### config.mk
export PLATFORM = ihp-sg13g2
export DESIGN_NAME = score_register_file_flat
export DESIGN_NICKNAME = d
export VERILOG_FILES = /design/src/rtl/score_register_file_if.sv /design/src/rtl/score_register_file.sv /design/src/flat_wrapper.sv
export SDC_FILE = /design/constraint.sdc
export NUM_CORES = 1
export LEC_CHECK = 0
export BUFFER_PORTS_ARGS = -buffer_cell sg13g2_buf_1
export CORE_MARGIN = 25
export CORE_UTILIZATION = 35
export CTS_CLUSTER_DIAMETER = 80
export CTS_CLUSTER_SIZE = 6
export DETAILED_ROUTE_END_ITERATION = 6
export SETUP_SLACK_MARGIN = 0.3
export SLEW_MARGIN = 15
export SYNTH_ARGS = -nofsm -noshare
export SYNTH_HDL_FRONTEND = slang
export SYNTH_SLANG_ARGS = --single-unit
export TNS_END_PERCENT = 100
### constraint.sdc
create_clock -name i_clock -period 1.2 [get_ports i_clock]
set_clock_uncertainty 0.05 [all_clocks]
set_input_delay 0.12 -clock i_clock [delete_from_list [all_inputs] [get_ports i_clock]]
set_output_delay 0.12 -clock i_clock [all_outputs]
set_load 0.02 [all_outputs]
### src/rtl/score_register_file_if.sv
// Bus bundle for the score register file: write/read requests in, read data and log status out.
interface score_register_file_if #(
    parameter int WIDTH = 13,
    parameter int DEPTH = 8
);
    localparam int AW = $clog2(DEPTH);

    logic [WIDTH-1:0] i_in;
    logic             i_load;
    logic [AW-1:0]    i_wr_addr;
    logic             i_push;
    logic [AW-1:0]    i_rd_addr_a;
    logic [AW-1:0]    i_rd_addr_b;
    logic [WIDTH-1:0] o_qa;
    logic [WIDTH-1:0] o_qb;
    logic [AW-1:0]    o_wr_ptr;
    logic [AW:0]      o_count;
    logic             o_full;
    logic [WIDTH-1:0] o_min_q;
    logic             o_min_valid;

    modport master (
        output i_in, i_load, i_wr_addr, i_push, i_rd_addr_a, i_rd_addr_b,
        input  o_qa, o_qb, o_wr_ptr, o_count, o_full, o_min_q, o_min_valid
    );

    modport slave (
        input  i_in, i_load, i_wr_addr, i_push, i_rd_addr_a, i_rd_addr_b,
        output o_qa, o_qb, o_wr_ptr, o_count, o_full, o_min_q, o_min_valid
    );
endinterface

### src/rtl/score_register_file.sv
// Multi-row score register file: addressed Load, circular Push log, two registered
// read ports with write-first bypass, entry count and best (minimum) pushed time.
module score_register_file #(
    parameter int WIDTH = 13,
    parameter int DEPTH = 8
) (
    input  logic                  i_clock,
    input  logic                  i_clr,
    score_register_file_if.slave  bus
);
    localparam int             AW        = $clog2(DEPTH);
    localparam logic [AW:0]    DEPTH_CNT = (AW+1)'(DEPTH);
    localparam logic [AW-1:0]  LAST_ROW  = AW'(DEPTH-1);

    logic [WIDTH-1:0] r_rows [DEPTH];
    logic [WIDTH-1:0] r_qa;
    logic [WIDTH-1:0] r_qb;
    logic [WIDTH-1:0] r_min_q;
    logic [AW-1:0]    r_wr_ptr;
    logic [AW:0]      r_count;
    logic             r_min_valid;

    logic             w_wr_addr_ok;
    logic             w_rd_a_ok;
    logic             w_rd_b_ok;
    logic             w_load_ok;
    logic             w_push_ok;
    logic             w_min_take;
    logic             w_hit_a;
    logic             w_hit_b;
    logic [DEPTH-1:0] w_row_we;
    logic [WIDTH-1:0] w_qa_next;
    logic [WIDTH-1:0] w_qb_next;

    // Addresses can exceed DEPTH-1 only when DEPTH is not a power of two.
    assign w_wr_addr_ok = int'(bus.i_wr_addr)   < DEPTH;
    assign w_rd_a_ok    = int'(bus.i_rd_addr_a) < DEPTH;
    assign w_rd_b_ok    = int'(bus.i_rd_addr_b) < DEPTH;

    // Load has priority; a Push coinciding with any Load is dropped entirely.
    assign w_load_ok  = bus.i_load && w_wr_addr_ok;
    assign w_push_ok  = bus.i_push && !bus.i_load;
    assign w_min_take = w_push_ok && (!r_min_valid || (bus.i_in < r_min_q));

    // Same-cycle write to the addressed row forwards the write data to the read port.
    assign w_hit_a = (w_load_ok && (bus.i_wr_addr == bus.i_rd_addr_a)) ||
                     (w_push_ok && (r_wr_ptr == bus.i_rd_addr_a));
    assign w_hit_b = (w_load_ok && (bus.i_wr_addr == bus.i_rd_addr_b)) ||
                     (w_push_ok && (r_wr_ptr == bus.i_rd_addr_b));

    genvar gi;
    generate
        for (gi = 0; gi < DEPTH; gi++) begin : g_row_we
            assign w_row_we[gi] = (w_load_ok && (bus.i_wr_addr == AW'(gi))) ||
                                  (w_push_ok && (r_wr_ptr == AW'(gi)));
        end
    endgenerate

    // Next read data: bypass on write hit, else the stored row, else 0 when out of range.
    always_comb begin
        w_qa_next = '0;
        w_qb_next = '0;
        if (w_hit_a) begin
            w_qa_next = bus.i_in;
        end else if (w_rd_a_ok) begin
            w_qa_next = r_rows[bus.i_rd_addr_a];
        end
        if (w_hit_b) begin
            w_qb_next = bus.i_in;
        end else if (w_rd_b_ok) begin
            w_qb_next = r_rows[bus.i_rd_addr_b];
        end
    end

    // Row storage; clear wipes every row and discards that cycle's write.
    always_ff @(posedge i_clock) begin
        for (int i = 0; i < DEPTH; i++) begin
            if (i_clr) begin
                r_rows[i] <= '0;
            end else if (w_row_we[i]) begin
                r_rows[i] <= bus.i_in;
            end
        end
    end

    // Read ports, push pointer, saturating entry count and running minimum since clear.
    always_ff @(posedge i_clock) begin
        if (i_clr) begin
            r_qa        <= '0;
            r_qb        <= '0;
            r_wr_ptr    <= '0;
            r_count     <= '0;
            r_min_q     <= '0;
            r_min_valid <= 1'b0;
        end else begin
            r_qa <= w_qa_next;
            r_qb <= w_qb_next;
            if (w_push_ok) begin
                r_wr_ptr    <= (r_wr_ptr == LAST_ROW) ? '0 : r_wr_ptr + 1'b1;
                r_min_valid <= 1'b1;
                if (r_count != DEPTH_CNT) begin
                    r_count <= r_count + 1'b1;
                end
            end
            if (w_min_take) begin
                r_min_q <= bus.i_in;
            end
        end
    end

    assign bus.o_qa        = r_qa;
    assign bus.o_qb        = r_qb;
    assign bus.o_wr_ptr    = r_wr_ptr;
    assign bus.o_count     = r_count;
    assign bus.o_full      = (r_count == DEPTH_CNT);
    assign bus.o_min_q     = r_min_q;
    assign bus.o_min_valid = r_min_valid;
endmodule

### src/flat_wrapper.sv
// flat-port wrapper written by rule: the top's interface ports become plain ports
module score_register_file_flat 
#(
    parameter int WIDTH = 13,
    parameter int DEPTH = 8
)
  (i_clock, i_clr, bus_i_in, bus_i_load, bus_i_wr_addr, bus_i_push, bus_i_rd_addr_a, bus_i_rd_addr_b, bus_o_qa, bus_o_qb, bus_o_wr_ptr, bus_o_count, bus_o_full, bus_o_min_q, bus_o_min_valid);
  score_register_file_if #(.WIDTH(WIDTH), .DEPTH(DEPTH)) bus_i ();
  input  logic i_clock;
  input  logic i_clr;
  input wire logic [$bits(bus_i.i_in)-1:0] bus_i_in;
  input wire logic [$bits(bus_i.i_load)-1:0] bus_i_load;
  input wire logic [$bits(bus_i.i_wr_addr)-1:0] bus_i_wr_addr;
  input wire logic [$bits(bus_i.i_push)-1:0] bus_i_push;
  input wire logic [$bits(bus_i.i_rd_addr_a)-1:0] bus_i_rd_addr_a;
  input wire logic [$bits(bus_i.i_rd_addr_b)-1:0] bus_i_rd_addr_b;
  output wire logic [$bits(bus_i.o_qa)-1:0] bus_o_qa;
  output wire logic [$bits(bus_i.o_qb)-1:0] bus_o_qb;
  output wire logic [$bits(bus_i.o_wr_ptr)-1:0] bus_o_wr_ptr;
  output wire logic [$bits(bus_i.o_count)-1:0] bus_o_count;
  output wire logic [$bits(bus_i.o_full)-1:0] bus_o_full;
  output wire logic [$bits(bus_i.o_min_q)-1:0] bus_o_min_q;
  output wire logic [$bits(bus_i.o_min_valid)-1:0] bus_o_min_valid;
  assign bus_i.i_in = bus_i_in;
  assign bus_i.i_load = bus_i_load;
  assign bus_i.i_wr_addr = bus_i_wr_addr;
  assign bus_i.i_push = bus_i_push;
  assign bus_i.i_rd_addr_a = bus_i_rd_addr_a;
  assign bus_i.i_rd_addr_b = bus_i_rd_addr_b;
  assign bus_o_qa = bus_i.o_qa;
  assign bus_o_qb = bus_i.o_qb;
  assign bus_o_wr_ptr = bus_i.o_wr_ptr;
  assign bus_o_count = bus_i.o_count;
  assign bus_o_full = bus_i.o_full;
  assign bus_o_min_q = bus_i.o_min_q;
  assign bus_o_min_valid = bus_i.o_min_valid;
  score_register_file #(.WIDTH(WIDTH), .DEPTH(DEPTH)) u_core (.i_clock(i_clock), .i_clr(i_clr), .bus(bus_i));
endmodule
# After elaboration in Yosys (flattened, before gate mapping)
# Memories as Yosys holds them, arrays and structs flattened.
# Index checks and enable logic that the tools add are counted.
word_totals:
  reg_bits: 47
  latchBits: 0
  ramBits: 104
  rom_bits: 0
  inputBits: 26
  out_inout_bits: 48
  elab_cells: 113
  n_memories: 1
classes:
  add_sub_neg: 2
  mul: 0
  div: 0
  magnitude_cmp: 1
  n_eq_ne: 20
  shift: 0
  n_mux: 37
  bitwise: 8
  reduce_logical: 38
memory_table:
  columns: ["name", "depth", "word_bits", "rd", "rd_ports_with_merged_regs", "write_ports", "line_no", "source"]
  rows:
  - ["u_core.r_rows", 8, 13, 2, 0, 8, "score_register_file.sv:15", "logic [WIDTH-1:0] r_rows [DEPTH];"]
op_table:
  columns: ["cell", "count"]
  rows:
  - ["$mux W13", 10]
  - ["$mux W1", 26]
  - ["$eq A3 B3 Y1 const B", 8]
  - ["$logic_and A1 B1 Y1", 22]
  - ["$lt A13 B13 Y1", 1]
  - ["$eq A3 B2 Y1 const B", 4]
  - ["$eq A3 B3 Y1", 4]
  - ["$logic_or A1 B1 Y1", 11]
  - ["$or A1 B1 Y1", 8]
  - ["$eq A3 B1 Y1 const B", 2]
  - ["$logic_not A3 Y1", 2]
  - ["$add A4 B1 Y4 const B", 1]
  - ["$eq A4 B4 Y1 const B", 1]
  - ["$ne A4 B4 Y1 const B", 1]
  - ["$add A3 B1 Y3 const B", 1]
  - ["$mux W3", 1]
  - ["$logic_not A1 Y1", 2]
  - ["$reduce_and A2 Y1", 1]

# Depth between registers and ports, before layout
# Gate-level depths: netlist of the first run.
depth:
  depth_word: 8
  depth_mapped: 9
  depth_no_buf: 6

# Worst setup path before layout of the first run
# OpenSTA, ideal clock, no wires.
synth_path:
  path_kind: "flip-flop to flip-flop"
  start: "register u_core.r_min_q[11] (netlist: u_core.bus.o_min_q[11])"
  end: "register u_core.r_min_q[11] (netlist: u_core.bus.o_min_q[11])"
  setup_ns: 0.122
  arrival_time_ns: 1.062
  t_required_ns: 1.028
  path_slack_ns: -0.034
  stages_incl_launch_ff: 9
  path_buffers: 2
  period_less_slack_ns: 1.234
  path_cell_list: "dfrbpq_1 -> inv_1 -> a221oi_1 -> a221oi_1 -> nand3b_1 -> a22oi_1 -> buf_8 -> buf_16 -> mux2_1"
synth_via:
  elab_chain_cells: 3
synth_rtl:
  columns: ["item", "line_no", "source"]
  rows:
  - ["start: declaration", "score_register_file.sv:18", "logic [WIDTH-1:0] r_min_q;"]
  - ["start signal: assignment", "score_register_file.sv:106", "r_min_q <= bus.i_in;"]
  - ["$lt A13 B13 Y1", "score_register_file.sv:43", "assign w_min_take = w_push_ok && (!r_min_valid || (bus.i_in < r_min_q));"]
  - ["$logic_or A1 B1 Y1", "score_register_file.sv:43", null]
  - ["$logic_and A1 B1 Y1", "score_register_file.sv:43", null]
# No other way between the ends.
# A chain may end at the register's enable or synchronous reset.

# Worst setup path after layout of the first run
layout_path:
  start: "register u_core.r_min_q[8] (netlist: u_core.bus.o_min_q[8])"
  end: "register u_core.r_min_q[4] (netlist: u_core.bus.o_min_q[4])"
# The elaborated chain is that of the path after synthesis.

==> impl_metrics.tcl, run 1 <==
set metrics [dict create \
    cp-start-kind "register" \
    use_metal4_pct 0.0439 \
    crit_required_ps 1400 \
    grt-busiest-layer "Metal2" \
    violations "fanout limit, setup timing" \
    ff2ff_path_depth 7 \
    r2r_end "u_core.bus.o_min_q[4]" \
    ant_nets 0 \
    netSwitchingPower_w 0.00260 \
    taps 0 \
    die_w_um 262 \
    yosysUniqueCellTypes 30 \
    synth_seq_cells 151 \
    slew_headroom_pct 89.8 \
    max_slew.worst_pin.slew_ps 257 \
    crit_path_end "u_core.bus.o_min_q[4]" \
    rsz0062_at_grt "true" \
    postPlaceCellArea_mm2 0.0188 \
    slowest_stage "dfrbpq_2" \
    synth_area_leaders "dfrbpq_1, mux4_1, a21oi_1" \
    vias 7268 \
    fill_cells 2292 \
    p_total_w 0.0146 \
    h-tree-depth 5 \
    metal2_usage_pct 16.1 \
    layout_common_cells "tiehi, buf_1, buf_8" \
    min_path_type "in2reg" \
    initial_utilization_pct 35.9 \
    gp_congestion 0.511 \
    fmax_ghz 0.789 \
    hpwlAfterDp_mm 25.4 \
    r2r_start "u_core.bus.o_min_q[8]" \
    first_pass_iters 4 \
    viasPerCell 5.56 \
    critPathMaxFanout 8 \
    final.min_clock_period_ps 1270 \
    layout_worst_path_cycle_share_pct 106 \
    cts_sinks 151 \
    grt_pass1_wl_mm 53.5 \
    seqPwrFrac_pct 48.9 \
    syn_area_mm2 0.0157 \
    arrival_ps 1470 \
    drv_cap 0 \
    grt_pass1_vias 7676 \
    fin_area_mm2 0.0236 \
    final_common_cell "tiehi" \
    synthToLayoutAreaGrowth_pct 49.9 \
    clkTransAtPathRegs_ps 30 \
    grt_antenna_before_repair 0 \
    root_buffer "buf_8" \
    num_rows 55 \
    peakVddDrop_mv 45.5 \
    slew_viol_final 0 \
    drv_fanout 1 \
    power_frac_clock_pct 39.6 \
    route.detailed.drc 0 \
    r2r_slack_ps -70 \
    synth_top_area_share_pct 47.0 \
    ioPinCount 74 \
    wl_mm 35.8 \
    routedWlPerCell_um 27.4 \
    final_layout_size_suffix_gt1_share_pct 32.3 \
    p_comb_share_pct 11.5 \
    grtUsagemetal3_pct 11.4 \
    run_status "finished, violations left" \
    syn_inst 867 \
    final_util_pct 53.7 \
    numPortBuffers 73 \
    crit_start "u_core.bus.o_min_q[8]" \
    yosysTopAreaCell "dfrbpq_1" \
    die_h_um 262 \
    p_per_area_mw_per_mm2 620 \
    final-setup-viol-count 14 \
    path_cells "nand2b_1, nand3_1, nor3_1, o21ai_1, a22oi_1, buf_4, mux2_1" \
    critPathCaptureType "register" \
    grt_max_degree 17 \
    dieArea_mm2 0.0687 \
    seq_area_frac_synth_pct 47.0 \
    finalNetCount 1325 \
    crit_type "reg2reg" \
    gr-total-overflow 0 \
    crit_path_max_incr_delay_ps 190 \
    switching_share_pct 17.8 \
    cts_buffers 49 \
    clk_latency_ps 380 \
    internal_power_w 0.0120 \
    first_iter_violations 308 \
    synth_area_per_cell_um2 18.2 \
    diodes 0 \
    cts_tree "built" \
    yosysWarnings 1 \
    layout_setup_ws_ps -67.9 \
    grt.total_usage_pct 6.76 \
    core-area_mm2 0.0439 \
    cts.path.max_buffers 3 \
    leakage_nw 1500 \
    final-hold-violation-count 0 \
]
==> layer usage <==
layer	part of all wire [%]	wire [um]
Metal2	53	18900
Metal3	45	16100
Metal4	2.2	779
Metal5	0	0
==> how the worst min path moves through the flow <==
stage | from | slack [ps] | endpoint | depth (start not counted)
2_1_floorplan | bus_i_push | 210 | u_core.bus.o_min_valid | 2
3_3_place_gp | u_core.r_rows[4][10] | 240 | u_core.r_rows[4][10] | 2
3_5_place_dp | u_core.r_rows[5][7] | 250 | u_core.r_rows[5][7] | 2
4_1_cts | bus_i_in[3] | 1 | u_core.r_rows[0][3] | 4
5_1_grt | bus_i_in[5] | 7 | u_core.r_rows[1][5] | 4
6_report | bus_i_in[3] | 20 | u_core.r_rows[0][3] | 4
==> flip-flops by register name, indices dropped and copies added (netlist names) <==
| register | count |
|---|---|
| u_core.r_rows | 104 |
| u_core.bus.o_qa | 13 |
| u_core.bus.o_min_valid | 1 |
| u_core.bus.o_min_q | 13 |
| u_core.bus.o_wr_ptr | 3 |
| u_core.bus.o_count | 4 |
| u_core.bus.o_qb | 13 |
==> critical path, delay by kind of cell, from the launching register on <==
family	cells	cell delay, ps
and+or+nand+nor	3	390
DFF	1	190
AOI/OAI and AO/OA	2	180
muxes	1	170
buffers and inverters	1	160
==> cells by family after synthesis <==
group | after synthesis | share of synthesized area (%)
buffers and inverters | 101 | 7.13
muxes | 80 | 15.8
DFF | 151 | 47.0
other | 1 | 0.0461
xor gates and xnor gates | 19 | 1.75
AOI/OAI and AO/OA | 160 | 9.45
and+or+nand+nor | 355 | 18.8
==> Yosys cell counts (all sizes together) <==
master and n:
tiehi 1, nor3 17, a21oi 143, xnor2 15
mux4 52, o21ai 3, xor2 4, inv 12
nand2 105, nor2b 43, mux2 28, nand2b 108
a22oi 11, a221oi 3, nand3b 2, nor2 66
nand4 6, dfrbpq 151, nor4 2, nand3 4
buf 89, and2 2
==> power by group through the flow <==
stage,sequential (W),combinational [W],clock (W)
detailed placement,0.00719,0.00124,0
CTS,0.00714,0.00154,0.00582
global placement,0.00719,0.00123,0
floorplan,0.00721,0.000877,0
global route,0.00717,0.00179,0.00610
finish,0.00715,0.00168,0.00579
==> area by class of cell <==
cell class                 count  area (um2)  area share (%)
multi-input combinational    614        7960            33.7
inverter                      12        85.3           0.361
tie                          151        1100            4.64
timing repair buffer         320        5440            23.1
sequential                   151        7450            31.6
clock inverter                 9        49.0           0.208
clock buffer                  51        1520            6.44
==> per-stage QoR <==
step / setup TNS (ps) / std cells / worst slack (ps) / hold WS (ps)
2_1_floorplan: 0 / 1017 / 19.0 / 211
3_3_place_gp: -2620 / 1181 / -163 / 241
3_5_place_dp: -3520 / 1182 / -166 / 245
4_1_cts: -607 / 1288 / -61.5 / 0.957
5_1_grt: -3020 / 1308 / -197 / 6.90
6_report: -798 / 1308 / -67.9 / 22.6
==> repair_timing <==
action | 4_1_cts | 5_1_grt
hold buffers | 9 | 0
hold endpoints to repair | 12 | 0
resized for setup | 213 | 111
endpoints found under the setup margin | 163 | 177
setup buffers | 37 | 20
pin swaps | 89 | 33
Note: power is estimated with default switching activity, not from simulation.
==> inputs of run 2 (changes only) <==
--- a/config.mk
+++ b/config.mk
@@ -11,6 +11,7 @@
 export CTS_CLUSTER_DIAMETER = 80
 export CTS_CLUSTER_SIZE = 6
 export DETAILED_ROUTE_END_ITERATION = 6
+export GPL_TIMING_DRIVEN = 0
 export SETUP_SLACK_MARGIN = 0.3
 export SLEW_MARGIN = 15
 export SYNTH_ARGS = -nofsm -noshare
==> run 2 against run 1 <==
The run still ends with fanout limit, setup timing unresolved. Register-to-register slack got worse by 260 ps. Die area is the same. Non-clock buffer count increased by 9. Core utilization rose by 0.91 points. Count of clock-buffer cells in the layout rose by 2. Largest cell class unchanged. Combinational power grew 12%. Setup slack worse by 260 ps. Sequential share of layout area down 0.57 points. Final cell count grew 0.84%.
==> impl_metrics.tcl, run 2 (synthesis gave the netlist of run 1 again) <==
set metrics [dict create \
    layout_worst_path_cycle_share_pct 128 \
    cts.path.max_buffers 3 \
    crit_start "u_core.bus.o_wr_ptr[0]" \
    diodes 0 \
    num_rows 55 \
    min_path_type "in2reg" \
    final_layout_size_suffix_gt1_share_pct 32.8 \
    peakVddDrop_mv 12.8 \
    final-hold-violation-count 0 \
    core-area_mm2 0.0439 \
    p_total_w 0.0149 \
    critPathCaptureType "register" \
    p_comb_share_pct 12.7 \
    switching_share_pct 18.6 \
    ioPinCount 74 \
    rsz0062_at_grt "true" \
    grtUsagemetal3_pct 13.9 \
    wl_metal4_mm 2.48 \
    clkTransAtPathRegs_ps 30 \
    first_pass_iters 5 \
    vias 7916 \
    arrival_ps 1720 \
    final-setup-viol-count 144 \
    use_metal4_pct 0.477 \
    grt.total_usage_pct 8.49 \
    p_per_area_mw_per_mm2 621 \
    wl_metal3_mm 20.1 \
    clk_latency_ps 380 \
    ff2ff_path_depth 14 \
    multi_input_area_mm2 0.00803 \
    max_slew.worst_pin.slew_ps 362 \
    internal_power_w 0.0121 \
    largest-register "u_core.r_rows" \
    r2r_end "u_core.bus.o_wr_ptr[2]" \
    whs_ps 6.23 \
    cp-start-kind "register" \
    critPathMaxFanout 3 \
    netSwitchingPower_w 0.00277 \
    dieArea_mm2 0.0687 \
    first_iter_violations 633 \
    cts_buffers 49 \
    violations "fanout limit, setup timing" \
    run_status "finished, violations left" \
    postPlaceCellArea_mm2 0.0184 \
    final.min_clock_period_ps 1530 \
    wl_mm 45.4 \
    crit_required_ps 1380 \
    slew_viol_final 0 \
    die_w_um 262 \
    route.detailed.drc 0 \
    grt_pass1_wl_mm 64.1 \
    h-tree-depth 5 \
    grt_pass1_vias 8020 \
    taps 0 \
    crit_path_end "u_core.bus.o_wr_ptr[2]" \
    routedWlPerCell_um 34.5 \
    cts_sinks 151 \
    grt_antenna_before_repair 0 \
    gr-total-overflow 0 \
    finalNetCount 1334 \
    slew_headroom_pct 85.6 \
    final_common_cell "tiehi" \
    place_ws_ps -1200 \
    die_h_um 262 \
    fmax_ghz 0.653 \
    fill_cells 2243 \
    wl_metal2_mm 22.8 \
    drv_cap 0 \
    final_util_pct 54.6 \
    largest_register_ffs 104 \
    numPortBuffers 65 \
    grt_max_degree 17 \
    ant_nets 0 \
    r2r_slack_ps -330 \
    root_buffer "buf_8" \
    grt-busiest-layer "Metal2" \
    cts_tree "built" \
    metal2_usage_pct 20.3 \
    leakage_nw 1480 \
    gp_congestion 0.512 \
    fin_area_mm2 0.0240 \
    power_frac_clock_pct 39.4 \
    regArea_mm2 0.00744 \
    r2r_start "u_core.bus.o_wr_ptr[0]" \
    initial_utilization_pct 35.9 \
    layout_setup_ws_ps -332 \
    seqPwrFrac_pct 48.0 \
    synthToLayoutAreaGrowth_pct 52.4 \
    viasPerCell 6.00 \
    hpwlAfterDp_mm 32.3 \
    crit_type "reg2reg" \
    layout_common_cells "tiehi, buf_1, dfrbpq_1" \
    drv_fanout 1 \
]
[run 2: cell count changes in the layout (fill, tap and decap cells not counted), moves of 4 or more]
cell      delta
buf_8       -24
buf_16      +15
a21oi_1     -10
a21oi_2     +10
buf_2        +8
dfrbpq_1     +6
dfrbpq_2     -6
buf_4        +5
buf_1        +4
[run 2: worst min path at each step]
stage          cells after the start                endpoint                start  slack (ps)
4_1_cts                            5    u_core.r_rows[0][12]         bus_i_in[12]           1
3_5_place_dp                       2     u_core.r_rows[6][6]  u_core.r_rows[6][6]         250
5_1_grt                            4     u_core.bus.o_qa[12]         bus_i_in[12]         -20
2_1_floorplan                      2  u_core.bus.o_min_valid           bus_i_push         210
3_3_place_gp                       2     u_core.r_rows[6][6]  u_core.r_rows[6][6]         240
6_report                           4     u_core.bus.o_qa[12]         bus_i_in[12]           6
[run 2: layer usage]
layer	vias to the layer above	part of all wire, %
Metal5	-	0.073
Metal4	9	5.5
Metal3	299	44
Metal2	3716	50
Metal1	3892	-
[run 2: repair_timing]
| item | 4_1_cts | 5_1_grt |
|---|---|---|
| gates cloned | 0 | 0 |
| hold endpoints to repair | 18 | 0 |
| pin swaps | 46 | 50 |
| hold buffers | 12 | 0 |
| setup buffers | 70 | 22 |
| resized for setup | 264 | 121 |
| endpoints found under the setup margin | 161 | 168 |
[run 2: cell type report]
cell class | instances | area share (%)
Multi-Input combinational cell | 614 | 33.5
Sequential cell | 151 | 31.0
Timing Repair Buffer | 240 | 17.0
Buffer | 89 | 7.01
Clock buffer | 53 | 6.39
Tie cell | 151 | 4.57
Inverter | 12 | 0.378
Clock inverter | 9 | 0.204
[run 2: power groups by stage]
stage	Combinational (W)	Clock, W	Sequential, W
global route	0.00198	0.00611	0.00716
finish	0.00189	0.00586	0.00714
global placement	0.00119	0	0.00718
detailed placement	0.00129	0	0.00719
floorplan	0.000877	0	0.00721
CTS	0.00169	0.00586	0.00714
[run 2: metrics by stage]
| step | TNS (ps) | cells |
|---|---|---|
| after detailed placement | -51390 | 1152 |
| after CTS | -10000 | 1296 |
| after global routing | -28920 | 1319 |
| after floorplan | 0 | 1017 |
| after global placement | -7080 | 1082 |
| final | -23990 | 1319 |
[run 2: worst max-delay path: stages (launching register included)]
cell      delay [ps]
dfrbpq_2         190
buf_8             80
buf_8             70
buf_8             60
nand3_1          170
buf_2            140
buf_2             80
buf_2             80
buf_1             70
buf_1             60
buf_1             60
buf_1             60
buf_2             70
xnor2_1           80
nor2_1            70
==> inputs of run 3 (changes only) <==
--- a/config.mk
+++ b/config.mk
@@ -5,13 +5,13 @@
 export SDC_FILE = /design/constraint.sdc
 export NUM_CORES = 1
 export LEC_CHECK = 0
-export BUFFER_PORTS_ARGS = -buffer_cell sg13g2_buf_1
 export CORE_MARGIN = 25
 export CORE_UTILIZATION = 35
 export CTS_CLUSTER_DIAMETER = 80
 export CTS_CLUSTER_SIZE = 6
 export DETAILED_ROUTE_END_ITERATION = 6
-export GPL_TIMING_DRIVEN = 0
+export DONT_BUFFER_PORTS = 1
+export GPL_TIMING_DRIVEN = 1
 export SETUP_SLACK_MARGIN = 0.3
 export SLEW_MARGIN = 15
 export SYNTH_ARGS = -nofsm -noshare
==> constraint.sdc (replaced) <==
create_clock -name i_clock -period 1.8 [get_ports i_clock]
set_clock_uncertainty 0.05 [all_clocks]
set_input_delay 0.18 -clock i_clock [delete_from_list [all_inputs] [get_ports i_clock]]
set_output_delay 0.18 -clock i_clock [all_outputs]
set_load 0.02 [all_outputs]
==> run 3 against run 2 <==
The flow finishes with violations (hold timing, fanout limit). Cell area decreased by 21%. Final cell count is 15% lower. Flip-flop and latch count stayed put. Non-clock buffer count is 200 lower. First-iteration DRC count is 34% lower. Critical path depth fell by 6. Setup slack improved by 710 ps.
==> impl_metrics.tcl, run 3 (synthesis gave the netlist of run 1 again) <==
set metrics [dict create \
    root_buffer "buf_8" \
    die_w_um 262 \
    slew_headroom_pct 87.0 \
    synthToLayoutAreaGrowth_pct 19.9 \
    layout_worst_path_cycle_share_pct 79.0 \
    final-hold-violation-count 20 \
    cts_tree "built" \
    postPlaceCellArea_mm2 0.0162 \
    num_rows 55 \
    final-setup-viol-count 0 \
    wl_metal4_um 895 \
    max_slew.worst_pin.slew_ps 327 \
    critPathCaptureType "register" \
    gr-total-overflow 0 \
    diodes 0 \
    finalNetCount 1134 \
    leakage_nw 1670 \
    final_util_pct 43.0 \
    tns_ps 0 \
    largest-register "u_core.r_rows" \
    critPathMaxFanout 8 \
    core-area_mm2 0.0439 \
    ant_nets 0 \
    grt.total_usage_pct 6.09 \
    cts_sinks 151 \
    routedWlPerCell_um 29.9 \
    p_per_area_mw_per_mm2 490 \
    hpwlAfterDp_mm 21.5 \
    initial_utilization_pct 35.9 \
    gp_congestion 0.495 \
    place_ws_ps 305 \
    taps 0 \
    grt_max_degree 165 \
    largest_register_ffs 104 \
    grt_pass1_wl_mm 48.0 \
    h-tree-depth 5 \
    top_layer_used "Metal4" \
    wl_mm 33.4 \
    final_layout_size_suffix_gt1_share_pct 7.09 \
    drv_cap 0 \
    slew_viol_final 0 \
    whs_ps -164 \
    vias 6647 \
    min_path_type "in2reg" \
    violations "hold timing, fanout limit" \
    peakVddDrop_mv 5.93 \
    layout_common_cells "tiehi, dfrbpq_1, a21oi_1" \
    run_status "finished, violations left" \
    cp-start-kind "input pin" \
    first_iter_violations 415 \
    layout_setup_ws_ps 378 \
    crit_required_ps 2000 \
    wl_metal3_mm 16.0 \
    viasPerCell 5.96 \
    crit_type "in2reg" \
    cts_buffers 49 \
    final.min_clock_period_ps 1420 \
    grt_antenna_before_repair 0 \
    rsz0062_at_grt "true" \
    clk_latency_ps 370 \
    route.detailed.drc 0 \
    die_h_um 262 \
    wl_metal2_mm 16.4 \
    first_pass_iters 5 \
    clkTransAtPathRegs_ps 30 \
    grt_pass1_vias 6620 \
    final_common_cell "tiehi" \
    fin_area_mm2 0.0189 \
    dieArea_mm2 0.0687 \
    drv_fanout 2 \
    numPortBuffers 0 \
    fmax_ghz 0.703 \
    cts.path.max_buffers 3 \
    ioPinCount 74 \
    arrival_ps 1630 \
]
run 3: per-stage QoR:
step / power, W / cells
after global placement: 0.00527 / 982
after detailed placement: 0.00528 / 982
final: 0.00924 / 1115
after CTS: 0.00921 / 1084
after floorplan: 0.00533 / 1017
after global routing: 0.00950 / 1115
run 3: cell type report:
class	count	area, um2
Timing Repair Buffer	129	1540
Clock inverter	9	49.0
Fill cell	2624	25000
Clock buffer	49	1500
Sequential cell	151	7400
Multi-Input combinational cell	614	7220
Inverter	12	67.1
Tie cell	151	1100
run 3: routing by layer:
layer	GRT usage, %	up-vias
Metal5	0	-
Metal4	0	0
Metal3	10.3	153
Metal2	14.4	3027
Metal1	-	3467
run 3: timing repair:
item | in CTS | in global routing
hold buffers | 39 | 9
endpoints found under the setup margin | 11 | 69
setup buffers | 5 | 7
hold endpoints to repair | 147 | 116
pin swaps | 2 | 6
gates resized for setup | 0 | 18
run 3: final timing paths:
check | from | end | slack (ps) | depth (start not counted)
max | bus_i_in[11] | u_core.bus.o_min_q[7] | 380 | 8
min reg2reg | u_core.r_rows[2][7] | u_core.r_rows[2][7] | 250 | 2
min | i_clr | u_core.bus.o_qb[2] | -160 | 1
max reg2reg | u_core.bus.o_min_q[11] | u_core.bus.o_min_q[7] | 400 | 7
run 3: power by group:
group | switching, W | total, W | internal, W
clock | 0.00120 | 0.00385 | 0.00265
combinational | 0.000265 | 0.000608 | 0.000343
sequential | 0.0000888 | 0.00479 | 0.00470
total | 0.00155 | 0.00924 | 0.00769
run 3: worst max-delay path, stage by stage:
cell,delay (ps)
dlygate4sd3_1,450
buf_2,170
inv_1,80
a221oi_1,80
nand3b_1,130
a22oi_1,180
buf_2,170
mux2_1,170
